File: src/rtl/timer_pkg.sv
// Shared constants and types for the 8051 timer control block.
// Latency: n/a (declarations only).
// Backpressure: n/a.
package timer_pkg;

    localparam logic [7:0] TCON_ADDR = 8'h88;
    localparam logic [7:0] TMOD_ADDR = 8'h89;

    localparam int TF1 = 7;
    localparam int TR1 = 6;
    localparam int TF0 = 5;
    localparam int TR0 = 4;

    localparam int GATE = 3;
    localparam int CT   = 2;
    localparam int M1   = 1;
    localparam int M0   = 0;

    localparam int PRESCALE_DEF    = 12;
    localparam int SYNC_STAGES_DEF = 2;

    typedef struct packed {
        logic       gate;
        logic       ct;
        logic [1:0] mode;
    } tmode_t;

endpackage

File: src/rtl/pin_sync_edge.sv
// Synchronises one asynchronous pin and flags its falling edges.
// Latency: level valid SYNC_STAGES clocks after the pin; fall is combinational on level.
// Backpressure: none.
module pin_sync_edge #(
    parameter int SYNC_STAGES = 2
) (
    input  logic clk,
    input  logic rst,
    input  logic pin,
    output logic level,
    output logic fall
);

    logic [SYNC_STAGES-1:0] sync_q;
    logic                   prev_q;

    // Reset to 1 so an idle-high pin never produces a spurious fall after reset.
    always_ff @(posedge clk) begin
        if (rst) begin
            sync_q <= '1;
            prev_q <= 1'b1;
        end else begin
            sync_q[0] <= pin;
            for (int i = 1; i < SYNC_STAGES; i++) begin
                sync_q[i] <= sync_q[i-1];
            end
            prev_q <= sync_q[SYNC_STAGES-1];
        end
    end

    assign level = sync_q[SYNC_STAGES-1];
    assign fall  = prev_q & ~level;

endmodule

File: src/rtl/timer_ctrl.sv
// TCON/TMOD ownership, prescaler, run qualification and tick generation for T0/T1.
// Latency: ticks registered one clock after their source; SFR writes visible next cycle.
// Backpressure: none; overflow pulses and acks are always accepted.
module timer_ctrl
    import timer_pkg::*;
#(
    parameter int PRESCALE    = PRESCALE_DEF,
    parameter int SYNC_STAGES = SYNC_STAGES_DEF
) (
    input  logic       clk,
    input  logic       rst,
    input  logic [7:0] sfr_addr,
    input  logic       sfr_wr,
    input  logic [7:0] sfr_wdata,
    output logic [7:0] sfr_rdata,
    input  logic       t0_pin,
    input  logic       t1_pin,
    input  logic       int0_n,
    input  logic       int1_n,
    input  logic       t0_ovf,
    input  logic       t1_ovf,
    output logic       t0_tick,
    output logic       t1_tick,
    output logic [3:0] t0_mode,
    output logic [3:0] t1_mode,
    output logic [3:0] tcon_low,
    output logic       irq_t0,
    output logic       irq_t1,
    input  logic [1:0] irq_ack
);

    localparam int PW = (PRESCALE > 1) ? $clog2(PRESCALE) : 1;

    logic [PW-1:0] pre_q;
    logic          mc_pulse;
    logic [7:0]    tcon_q, tcon_d;
    logic [7:0]    tmod_q;
    tmode_t        t0_m, t1_m;
    logic          t0_lvl_unused, t1_lvl_unused;
    logic          int0_fall_unused, int1_fall_unused;
    logic          t0_fall, t1_fall, int0_lvl, int1_lvl;
    logic          run0, run1, src0, src1, t1_halt;

    pin_sync_edge #(.SYNC_STAGES(SYNC_STAGES)) u_sync_t0 (
        .clk(clk), .rst(rst), .pin(t0_pin), .level(t0_lvl_unused), .fall(t0_fall));
    pin_sync_edge #(.SYNC_STAGES(SYNC_STAGES)) u_sync_t1 (
        .clk(clk), .rst(rst), .pin(t1_pin), .level(t1_lvl_unused), .fall(t1_fall));
    pin_sync_edge #(.SYNC_STAGES(SYNC_STAGES)) u_sync_int0 (
        .clk(clk), .rst(rst), .pin(int0_n), .level(int0_lvl), .fall(int0_fall_unused));
    pin_sync_edge #(.SYNC_STAGES(SYNC_STAGES)) u_sync_int1 (
        .clk(clk), .rst(rst), .pin(int1_n), .level(int1_lvl), .fall(int1_fall_unused));

    assign mc_pulse = (pre_q == PW'(PRESCALE - 1));

    always_ff @(posedge clk) begin
        if (rst) begin
            pre_q <= '0;
        end else begin
            pre_q <= mc_pulse ? '0 : pre_q + 1'b1;
        end
    end

    // Later assignments win: overflow beats ack, ack beats a software write.
    always_comb begin
        tcon_d = tcon_q;
        if (sfr_wr && (sfr_addr == TCON_ADDR)) tcon_d = sfr_wdata;
        if (irq_ack[0]) tcon_d[TF0] = 1'b0;
        if (irq_ack[1]) tcon_d[TF1] = 1'b0;
        if (t0_ovf)     tcon_d[TF0] = 1'b1;
        if (t1_ovf)     tcon_d[TF1] = 1'b1;
    end

    assign t0_m    = tmode_t'(tmod_q[3:0]);
    assign t1_m    = tmode_t'(tmod_q[7:4]);
    assign run0    = tcon_q[TR0] & (~t0_m.gate | int0_lvl);
    assign run1    = tcon_q[TR1] & (~t1_m.gate | int1_lvl);
    assign src0    = t0_m.ct ? t0_fall : mc_pulse;
    assign src1    = t1_m.ct ? t1_fall : mc_pulse;
    assign t1_halt = (t1_m.mode == 2'b11);

    always_ff @(posedge clk) begin
        if (rst) begin
            tcon_q  <= 8'h00;
            tmod_q  <= 8'h00;
            t0_tick <= 1'b0;
            t1_tick <= 1'b0;
        end else begin
            tcon_q  <= tcon_d;
            if (sfr_wr && (sfr_addr == TMOD_ADDR)) tmod_q <= sfr_wdata;
            t0_tick <= run0 & src0;
            t1_tick <= run1 & src1 & ~t1_halt;
        end
    end

    always_comb begin
        sfr_rdata = 8'h00;
        case (sfr_addr)
            TCON_ADDR: sfr_rdata = tcon_q;
            TMOD_ADDR: sfr_rdata = tmod_q;
            default:   sfr_rdata = 8'h00;
        endcase
    end

    assign t0_mode  = tmod_q[3:0];
    assign t1_mode  = tmod_q[7:4];
    assign tcon_low = tcon_q[3:0];
    assign irq_t0   = tcon_q[TF0];
    assign irq_t1   = tcon_q[TF1];

endmodule
File: config.mk
export PLATFORM = asap7
export DESIGN_NAME = timer_ctrl
export DESIGN_NICKNAME = d
export VERILOG_FILES = /design/src/rtl/timer_pkg.sv /design/src/rtl/pin_sync_edge.sv /design/src/rtl/timer_ctrl.sv
export SDC_FILE = /design/constraint.sdc
export NUM_CORES = 1
export LEC_CHECK = 0
export ABC_AREA = 0
export BUFFER_PORTS_ARGS = -buffer_cell BUFx2_ASAP7_75t_R
export CAP_MARGIN = 15
export CORE_ASPECT_RATIO = 1.2
export CORE_MARGIN = 1.5
export CORE_UTILIZATION = 57
export CORNER = TC
export DETAILED_ROUTE_END_ITERATION = 7
export PLACE_DENSITY = 0.92
export REMOVE_ABC_BUFFERS = 1
export SLEW_MARGIN = 20
export SYNTH_ARGS = -nofsm -noshare
export SYNTH_HDL_FRONTEND = slang
export SYNTH_HIERARCHICAL = 1
export SYNTH_MINIMUM_KEEP_SIZE = 0
export SYNTH_SLANG_ARGS = --single-unit
File: constraint.sdc
# times in ps, capacitances in fF
create_clock -name clk -period 510 [get_ports clk]
set_input_delay 102 -clock clk [delete_from_list [all_inputs] [get_ports clk]]
set_output_delay 102 -clock clk [all_outputs]
set_load 2 [all_outputs]
## Yosys cells after proc, flatten, opt, wreduce, memory -nomap -nowiden

Cells that the tools add are included.

| storage, ports and cells | value |
|---|---|
| register bits after elaboration | 32 |
| input bits | 27 |
| output and inout bits | 24 |
| logic and storage cells | 45 |

| operators by class | value |
|---|---|
| add/subtract/negate cells | 1 |
| equality and inequality tests | 4 |
| mux-type cells | 8 |
| bitwise operators | 14 |
| reduce and logical (&&, ||, !) cells | 5 |

Operator list:

| operator | number |
|---|---|
| == test 8 bit, second input constant | 2 |
| case mux 8 bit (2 select lines) | 1 |
| two-way mux 8 bit | 1 |
| bitwise AND 1 bit | 7 |
| two-way mux 1 bit | 6 |
| nonzero test 3 bit | 2 |
| inverter 1 bit | 5 |
| adder 4 x 1 -> 4 bit, second input constant | 1 |
| == test 4 bit, second input constant | 1 |
| == test 2 bit, second input constant | 1 |
| logical AND 1 bit | 2 |
| bitwise OR 1 bit | 2 |
| OR reduction 2 bit | 1 |

## Depth between registers and ports, before layout

Gate-level depths: netlist (run 1).

| logic depth | value |
|---|---|
| depth in word-level cells | 5 |
| mapped depth | 5 |
| mapped depth without buffers | 4 |

## Modules after synthesis

Netlist (run 1), hierarchy kept.

Modules (own cells, without submodules):

| module | instances | cells an instance | area an instance (um2) | seq. area each (um2) |
|---|---|---|---|---|
| timer_ctrl | 1 | 140 | 17.904 | 6.415 |
| pin_sync_edge | 4 | 9 | 1.429 | 0.875 |

## Worst setup path before layout (run 1)

OpenSTA, ideal clock, no wires.

| timing | value |
|---|---|
| kind | input to output |
| start point | input sfr_addr[4] |
| end point | output sfr_rdata[0] |
| arrival time | 232.1 ps |
| data required time | 408.0 ps |
| path slack | 175.9 ps |
| stages on the path | 5 |
| path through | INVx1 > AND4x2 > BUFx12f > NAND2x2 > OAI22x1 |

| on the way | value |
|---|---|
| cells in the longest elaborated chain, start to end | 2 |
| elaborated cells on any way between the ends | 3 |
| those cells by class | 2 x eq/ne; 1 x mux |

RTL lines:

| item | line | source |
|---|---|---|
| start, declared | timer_ctrl.sv:12 | `input logic [7:0] sfr_addr,` |
| == test 8 bit | timer_ctrl.sv:97 | `case (sfr_addr)` |
| case mux 8 bit (2 select lines) (*) | timer_ctrl.sv:97 |  |
| end, declared | timer_ctrl.sv:15 | `output logic [7:0] sfr_rdata,` |

Mark *: on every way between the ends. The rest lies on a longest branch, timed or not.

## Worst setup path in the final report (run 1)

| timing | value |
|---|---|
| start point | input sfr_addr[1] |
| end point | output sfr_rdata[6] |

The elaborated chain is that of the path after synthesis.

==> flow_metrics.env, run 1 <==
export IMPL_grt_max_degree=21
export IMPL_grt_overflow_total=0
export IMPL_hold_end="u_sync_t1/sync_q[1]"
export IMPL_fin_crit_sh_pct=77.8
export IMPL_rsz0062_at_grt="no"
export IMPL_vdd_ir_drop_max_mv=2.34
export IMPL_hp_class="flop to flop"
export IMPL_worstPathMaxFanout=10
export IMPL_drt_wl_total_um=421
export IMPL_run_status="completed"
export IMPL_cp_end_kind="output port"
export IMPL_gp_congestion=0.548
export IMPL_synth_cells=170
export IMPL_fmax_mhz=2520
export IMPL_start_util_pct=58.4
export IMPL_cts_made_buffers=5
export IMPL_coreArea_um2=38.6
export IMPL_row_count=25
export IMPL_clk_latency_ps=50
export IMPL_fp_dieArea_um2=86.5
export IMPL_finalCriticalPeriod_ps=397
export IMPL_dp_hpwl_um=345
export IMPL_tightest_slew_ps=101
export IMPL_clkSinkCount=32
export IMPL_min_from="u_sync_t1/sync_q[0]"
export IMPL_cts_tree="done"
export IMPL_r2r_start="pre_q[0]"
export IMPL_m2_length_um=152
export IMPL_wire_per_inst_um=1.57
export IMPL_track_usage_pct=6.24
export IMPL_p_leak_nw=23.0
export IMPL_relSlewSlack_pct=68.4
export IMPL_syn_area_per_cell_um2=0.133
export IMPL_drive_gt1_share_pct=43.6
export IMPL_ctsResizeCount=0
export IMPL_grt_first_pass_wirelength_um=685
export IMPL_ant_nets=0
export IMPL_utilization_pct=70.9
export IMPL_worstPathArrival_ps=295
export IMPL_drt_first_pass_iters=4
export IMPL_grt_pass1_vias=1520
export IMPL_critPathLaunchType="input pin"
export IMPL_vias=1558
export IMPL_cts_reportedPaths_clkPinSlew_ps=29
export IMPL_nets=245
export IMPL_post_dp_cell_area_um2=26.8
export IMPL_pin_count=51
export IMPL_die_y_um=9.89
export IMPL_wl_m4_um=54
export IMPL_holdPathStages=1
export IMPL_clk_path_buf_depth=2
export IMPL_r2r_end="t1_tick"
export IMPL_io_buffers=50
export IMPL_finalClockSkew_ps=3.61
export IMPL_drt_iter0_markers=37
export IMPL_drc=0
export IMPL_die_w_um=8.74
export IMPL_area_growth_pct=21.3
export IMPL_syn_cell_area_um2=22.6
export IMPL_wl_m3_um=191
export IMPL_fin_area_um2=27.4
export IMPL_viasPerCell=5.81
export IMPL_cts_setup_buffers=0
export IMPL_report_final_setup_viol=0
export IMPL_setup_tns_ps=0
export IMPL_cp_required_ps=408
export IMPL_fin_hold_ws_ps=44.9
export IMPL_drv_cap=0
export IMPL_htree_levels=2
export IMPL_cellPowerDensity_nw_per_um2=4840
export IMPL_ff2ff_path_depth=4
export IMPL_slew_viol_final=0
export IMPL_antenna_cells=0
export IMPL_reg2reg_setup_slack_ps=307
export IMPL_hold_violations=0
export IMPL_ys_warn_count=36
export IMPL_holdBufCountCts=0
export IMPL_path_class="input pin to output port"
export IMPL_root_buffer="BUFx2"
-- where the power goes --
group	internal, W	switching, W	total (W)	leakage [nW]
logic	0.00000657	0.00000755	0.0000141	15.3
registers	0.0000756	0.00000180	0.0000774	7.05
clock network	0.0000171	0.0000238	0.0000409	0.614
total	0.0000993	0.0000331	0.000132	23.0
-- worst max-delay path, cell delays in order --
cell     delay [ps]
BUFx2            17
INVx1            11
AND4x1           70
NAND2x2          45
OAI22x1          21
BUFx2            26
-- registers in the layout, indices dropped and copies added, names as in the netlist --
name	cells
pre_q	4
t1_tick	1
tcon_q	8
u_sync_t1/prev_q	1
u_sync_int0/sync_q	2
u_sync_t1/sync_q	2
u_sync_t0/prev_q	1
u_sync_int1/sync_q	2
u_sync_t0/sync_q	2
tmod_q	8
t0_tick	1
-- placed cells by master, fill, tap and decap left out, drive strengths merged --
cell    count
AND2        2
AND3        2
AND4       14
AND5        1
AO21        2
AO31        2
AO32        2
AOI211      8
BUF        57
DFFHQN     32
INV        45
NAND2       8
NAND3       1
NOR2        7
OA21        2
OA211       6
OAI22       8
OR2         7
OR4        11
XOR2        1
-- final cells by class --
class                           instances  area [um2]
Fill cell                             205        11.3
Multi-Input combinational cell         84        10.1
Sequential cell                        32        9.33
Timing Repair Buffer                   50        3.65
Inverter                               45        2.22
Tap cell                               50        1.46
Clock buffer                            7       0.598
-- worst max-delay path by stage --
stage / start / endpoint / slack (ps)
finish: sfr_addr[1] / sfr_rdata[6] / 113
global route: sfr_addr[1] / sfr_rdata[6] / 107
CTS: sfr_addr[1] / sfr_rdata[6] / 114
detailed placement: sfr_addr[1] / sfr_rdata[6] / 114
global placement: sfr_addr[1] / sfr_rdata[5] / 116
floorplan: sfr_addr[1] / sfr_rdata[0] / 165
-- per-stage QoR --
| step | total power, W | instances | worst slack, ps |
|---|---|---|---|
| 3_5_place_dp | 0.0000947 | 261 | 114 |
| 5_1_grt | 0.000136 | 268 | 107 |
| 2_1_floorplan | 0.0000879 | 161 | 165 |
| 6_report | 0.000132 | 268 | 113 |
| 3_3_place_gp | 0.0000945 | 261 | 116 |
| 4_1_cts | 0.000133 | 268 | 114 |
-- layer usage --
| metal | up-vias | track usage, % | part of all wire, % |
|---|---|---|---|
| M2 | 781 | 12.1 | 36 |
| M6 | 0 | 0 | 0 |
| M4 | 27 | 4.65 | 13 |
| M3 | 87 | 11.4 | 45 |
| M1 | 663 | - | - |
| M7 | - | 0 | 0 |
| M5 | 0 | 2.59 | 5.5 |
Power figures use the tool's default switching activity.
==> run 2: changes to the inputs <==
- CORE_UTILIZATION: 57 -> 53
- PLACE_DENSITY: 0.92 -> 0.87
- clock period: 510 -> 377 ps (I/O delays scaled with it)
==> run 2 against run 1 <==
Compared with the run above:
- worst setup slack lost 39 ps
- utilization shrank 4.4 points
- final cell count grew 1.9%
==> flow_metrics.env, run 2 (synthesized netlist as in run 1, its figures left out) <==
export IMPL_r2r_start="pre_q[0]"
export IMPL_die_w_um=8.96
export IMPL_final_common_cell="BUFx2"
export IMPL_cts_made_buffers=5
export IMPL_path_common_cell="BUFx2"
export IMPL_grt_pass1_vias=1630
export IMPL_path_delay_family="simple AND/OR/NAND/NOR gates"
export IMPL_m2_length_um=146
export IMPL_cp_cell_sequence="BUFx2 -> INVx1 -> AND4x2 -> NAND2x2 -> OAI22x1 -> BUFx2"
export IMPL_worstPathArrival_ps=227
export IMPL_gp_congestion=0.538
export IMPL_p_leak_nw=23.5
export IMPL_multi_input_area_um2=10.1
export IMPL_holdPathStages=2
export IMPL_antenna_cells=0
export IMPL_place_inst=266
export IMPL_fin_ws_ps=74.5
export IMPL_critPathBufInv=3
export IMPL_relSlewSlack_pct=75.1
export IMPL_fp_dieArea_um2=90.9
export IMPL_start_util_pct=54.1
export IMPL_regArea_um2=9.33
export IMPL_cpMaxStageDelayCell="AND4x2"
export IMPL_clk_latency_ps=51
export IMPL_ff2ff_path_depth=4
export IMPL_finalClockSkew_ps=4.98
export IMPL_drv_cap=0
export IMPL_post_place_ws_ps=74.3
export IMPL_rsz0062_at_grt="no"
export IMPL_wl_m3_um=219
export IMPL_vias=1631
export IMPL_hp_class="input pin to flop"
export IMPL_layout_common_cells="BUFx2 (55), INVx1 (36), DFFHQNx1 (32)"
export IMPL_io_buffers=50
export IMPL_dp_hpwl_um=356
export IMPL_run_status="completed"
export IMPL_top_layer="M5"
export IMPL_drive_gt1_share_pct=44.3
export IMPL_min_from="t1_ovf"
export IMPL_vdd_ir_drop_max_mv=1.20
export IMPL_tightest_slew_ps=79.6
export IMPL_wl_m4_um=61
export IMPL_drt_first_pass_iters=3
export IMPL_cts_setup_buffers=0
export IMPL_drt_iter0_markers=38
export IMPL_grt_overflow_total=0
export IMPL_cp_required_ps=302
export IMPL_nets=248
export IMPL_area_growth_pct=22.7
export IMPL_track_usage_pct=6.44
export IMPL_drt_wl_total_um=450
export IMPL_slowest_delay_ps=49
export IMPL_cp_depth=6
export IMPL_cp_end_kind="output port"
export IMPL_slew_viol_final=0
export IMPL_cellPowerDensity_nw_per_um2=6500
export IMPL_stdcell_count=273
export IMPL_setup_tns_ps=0
export IMPL_holdBufCountCts=0
export IMPL_viasPerCell=5.97
export IMPL_ant_nets=0
export IMPL_htree_levels=2
export IMPL_root_buffer="BUFx2"
export IMPL_drc=0
export IMPL_cts_reportedPaths_clkPinSlew_ps=28
export IMPL_power_w=0.000180
export IMPL_worstPathMaxFanout=8
export IMPL_clkSinkCount=32
export IMPL_grt_max_degree=20
export IMPL_fmax_mhz=3310
export IMPL_finalCriticalPeriod_ps=303
export IMPL_row_count=26
export IMPL_grt_first_pass_wirelength_um=726
export IMPL_path_class="input pin to output port"
export IMPL_pin_count=51
export IMPL_critPathLaunchType="input pin"
export IMPL_cts_tree="done"
export IMPL_critPathLaunch="sfr_addr[1]"
export IMPL_clk_path_buf_depth=2
export IMPL_top_regs="tcon_q x8, tmod_q x8, pre_q x4"
export IMPL_coreArea_um2=41.7
export IMPL_die_y_um=10.1
export IMPL_utilization_pct=66.4
export IMPL_hold_violations=0
export IMPL_fin_crit_sh_pct=80.2
export IMPL_report_final_setup_viol=0
export IMPL_fill_cells=232
export IMPL_wire_per_inst_um=1.65
export IMPL_ctsResizeCount=0
-- run 2: cell types whose count changed in the layout (fill, tap and decap cells not counted), sizes merged --
cell and delta:
BUF +3
-- run 2: final timing paths --
path                                              end  slack (ps)
worst max-delay path                     sfr_rdata[6]          74
worst min-delay path                        tcon_q[7]          42
worst min register to register  u_sync_int0/sync_q[1]          43
worst max register to register                t1_tick         172
-- run 2: layout make-up --
cell class | count | share of cell area (%)
Clock buffer | 7 | 2.16
Inverter | 45 | 8.00
Multi-Input combinational cell | 84 | 36.6
Sequential cell | 32 | 33.7
Tap cell | 52 | 5.47
Timing Repair Buffer | 53 | 14.1
-- run 2: routing by layer --
layer	global-route usage [%]	vias to the layer above
M2	11.5	837
M3	13.1	99
M6	0	0
M4	4.52	26
M5	2.47	0
M7	0	-
M1	-	669
-- run 2: through the flow --
step                hold slack (ps)  cell area (um2)
CTS                            40.9             27.7
global route                   39.7             27.7
floorplan                      45.3             21.7
global placement               45.7             27.1
finish                         42.2             27.7
detailed placement             46.3             27.1
-- run 2: where the power goes --
part / internal [W] / total [W] / switching (W) / leakage [nW]
clock: 0.0000231 / 0.0000556 / 0.0000325 / 0.614
combinational: 0.00000926 / 0.0000198 / 0.0000105 / 15.8
sequential: 0.000102 / 0.000105 / 0.00000241 / 7.05
==> run 3: changes to the inputs <==
- clock period: 377 -> 290 ps (I/O delays scaled with it)
==> run 3 against run 2 <==
Compared with the run above:
- sequential power grew 30%
- non-clock buffer count unchanged
- global-route usage fell by 0.31 points
- count of clock-buffer cells in the layout unchanged
- die area unchanged
- final cell count increased by 0.37%
- clock power grew 110%
- worst setup slack worse by 55 ps
- via count fell by 0.12%
- clock skew is 0.92 ps lower
==> flow_metrics.env, run 3 (synthesized netlist as in run 1, its figures left out) <==
export IMPL_p_comb_share_pct=9.3
export IMPL_cp_end_kind="output port"
export IMPL_clkSinkCount=32
export IMPL_row_count=26
export IMPL_cts_tree="done"
export IMPL_p_switching_w=0.0000635
export IMPL_regArea_um2=9.33
export IMPL_tightest_slew_ps=80.0
export IMPL_clk_path_buf_depth=2
export IMPL_area_growth_pct=24.9
export IMPL_finalClockSkew_ps=4.06
export IMPL_stdcell_count=274
export IMPL_fill_cells=212
export IMPL_swShare_pct=23.0
export IMPL_holdBufCountCts=0
export IMPL_root_buffer="BUFx2"
export IMPL_ant_nets=0
export IMPL_rsz0062_at_grt="no"
export IMPL_cts_reportedPaths_clkPinSlew_ps=30
export IMPL_p_leak_nw=24.3
export IMPL_top_regs="tcon_q x8, tmod_q x8, pre_q x4"
export IMPL_r2r_start="pre_q[0]"
export IMPL_hold_violations=0
export IMPL_dp_hpwl_um=338
export IMPL_report_final_setup_viol=0
export IMPL_hp_class="input pin to flop"
export IMPL_grt_pass1_vias=1618
export IMPL_track_usage_pct=6.14
export IMPL_worstPathMaxFanout=8
export IMPL_worstPathArrival_ps=213
export IMPL_clk_latency_ps=52
export IMPL_drt_first_pass_iters=4
export IMPL_wire_per_inst_um=1.57
export IMPL_critPathLaunch="sfr_addr[5]"
export IMPL_cp_required_ps=232
export IMPL_clock_power_share_pct=41.4
export IMPL_fp_dieArea_um2=90.9
export IMPL_grt_overflow_total=0
export IMPL_critPathLaunchType="input pin"
export IMPL_coreArea_um2=41.7
export IMPL_start_util_pct=54.1
export IMPL_vias=1629
export IMPL_place_inst=266
export IMPL_die_w_um=8.96
export IMPL_viasPerCell=5.95
export IMPL_p_int_w=0.000212
export IMPL_nets=248
export IMPL_slew_viol_final=0
export IMPL_multi_input_area_um2=10.1
export IMPL_path_class="input pin to output port"
export IMPL_pin_count=51
export IMPL_fin_hold_ws_ps=22.4
export IMPL_run_status="completed"
export IMPL_drt_iter0_markers=37
export IMPL_finalCriticalPeriod_ps=271
export IMPL_final_common_cell="BUFx2"
export IMPL_cts_setup_buffers=0
export IMPL_htree_levels=2
export IMPL_io_buffers=50
export IMPL_fmax_mhz=3690
export IMPL_seq_power_share_pct=49.3
export IMPL_drv_cap=0
export IMPL_grt_first_pass_wirelength_um=682
export IMPL_setup_tns_ps=0
export IMPL_min_from="t1_ovf"
export IMPL_die_y_um=10.1
export IMPL_grt_max_degree=20
export IMPL_cts_made_buffers=5
export IMPL_cellPowerDensity_nw_per_um2=9790
export IMPL_antenna_cells=0
export IMPL_ctsResizeCount=0
export IMPL_fin_crit_sh_pct=93.4
export IMPL_drc=0
export IMPL_vdd_ir_drop_max_mv=2.45
export IMPL_relSlewSlack_pct=75.0
export IMPL_drt_wl_total_um=431
export IMPL_layout_common_cells="BUFx2 (55), INVx1 (36), DFFHQNx1 (32)"
export IMPL_drive_gt1_share_pct=44.6
export IMPL_gp_congestion=0.540
-- run 3: path summary, 6_finish.rpt --
check / endpoint / slack [ps] / depth (start not counted)
worst max register to register: t1_tick / 83 / 4
worst min-delay path: tcon_q[7] / 22 / 2
worst min register to register: u_sync_int0/sync_q[1] / 40 / 1
worst max-delay path: sfr_rdata[3] / 19 / 6
-- run 3: power by group through the flow --
stage | logic (W) | clock network, W | registers [W]
floorplan | 0.0000132 | 0 | 0.000141
global placement | 0.0000254 | 0 | 0.000142
finish | 0.0000257 | 0.000114 | 0.000136
detailed placement | 0.0000256 | 0 | 0.000142
global route | 0.0000269 | 0.000119 | 0.000136
CTS | 0.0000257 | 0.000115 | 0.000136
-- run 3: cell type report --
cell class / count / share of cell area (%)
Timing Repair Buffer: 53 / 13.9
Tap cell: 52 / 5.38
Clock buffer: 7 / 3.57
Inverter: 45 / 7.86
Sequential cell: 32 / 33.1
Multi-Input combinational cell: 84 / 36.0
Clock inverter: 1 / 0.259
-- run 3: stage by stage --
stage / setup WS, ps / util, % / cell area [um2] / power [W]
floorplan: 32.8 / - / 21.7 / 0.000155
global placement: 21.7 / 65.0 / 27.1 / 0.000167
detailed placement: 19.6 / 65.0 / 27.1 / 0.000167
CTS: 19.6 / 67.6 / 28.2 / 0.000277
global route: 13.2 / 67.6 / 28.2 / 0.000282
finish: 19.1 / 67.6 / 28.2 / 0.000276
-- run 3: critical path: stages --
cell and delay, ps:
BUFx2 18, INVx2 7, AND4x2 51, NAND2x2 30, OAI22x1 20, BUFx2 25
-- run 3: per-layer routing --
| metal | GRT usage, % | vias up | routed length, um |
|---|---|---|---|
| M1 | - | 670 | - |
| M2 | 11.0 | 825 | 138 |
| M3 | 12.0 | 106 | 205 |
| M4 | 4.71 | 28 | 66 |
| M5 | 2.52 | 0 | 22 |
| M6 | 0 | 0 | 0 |
| M7 | 0 | - | 0 |
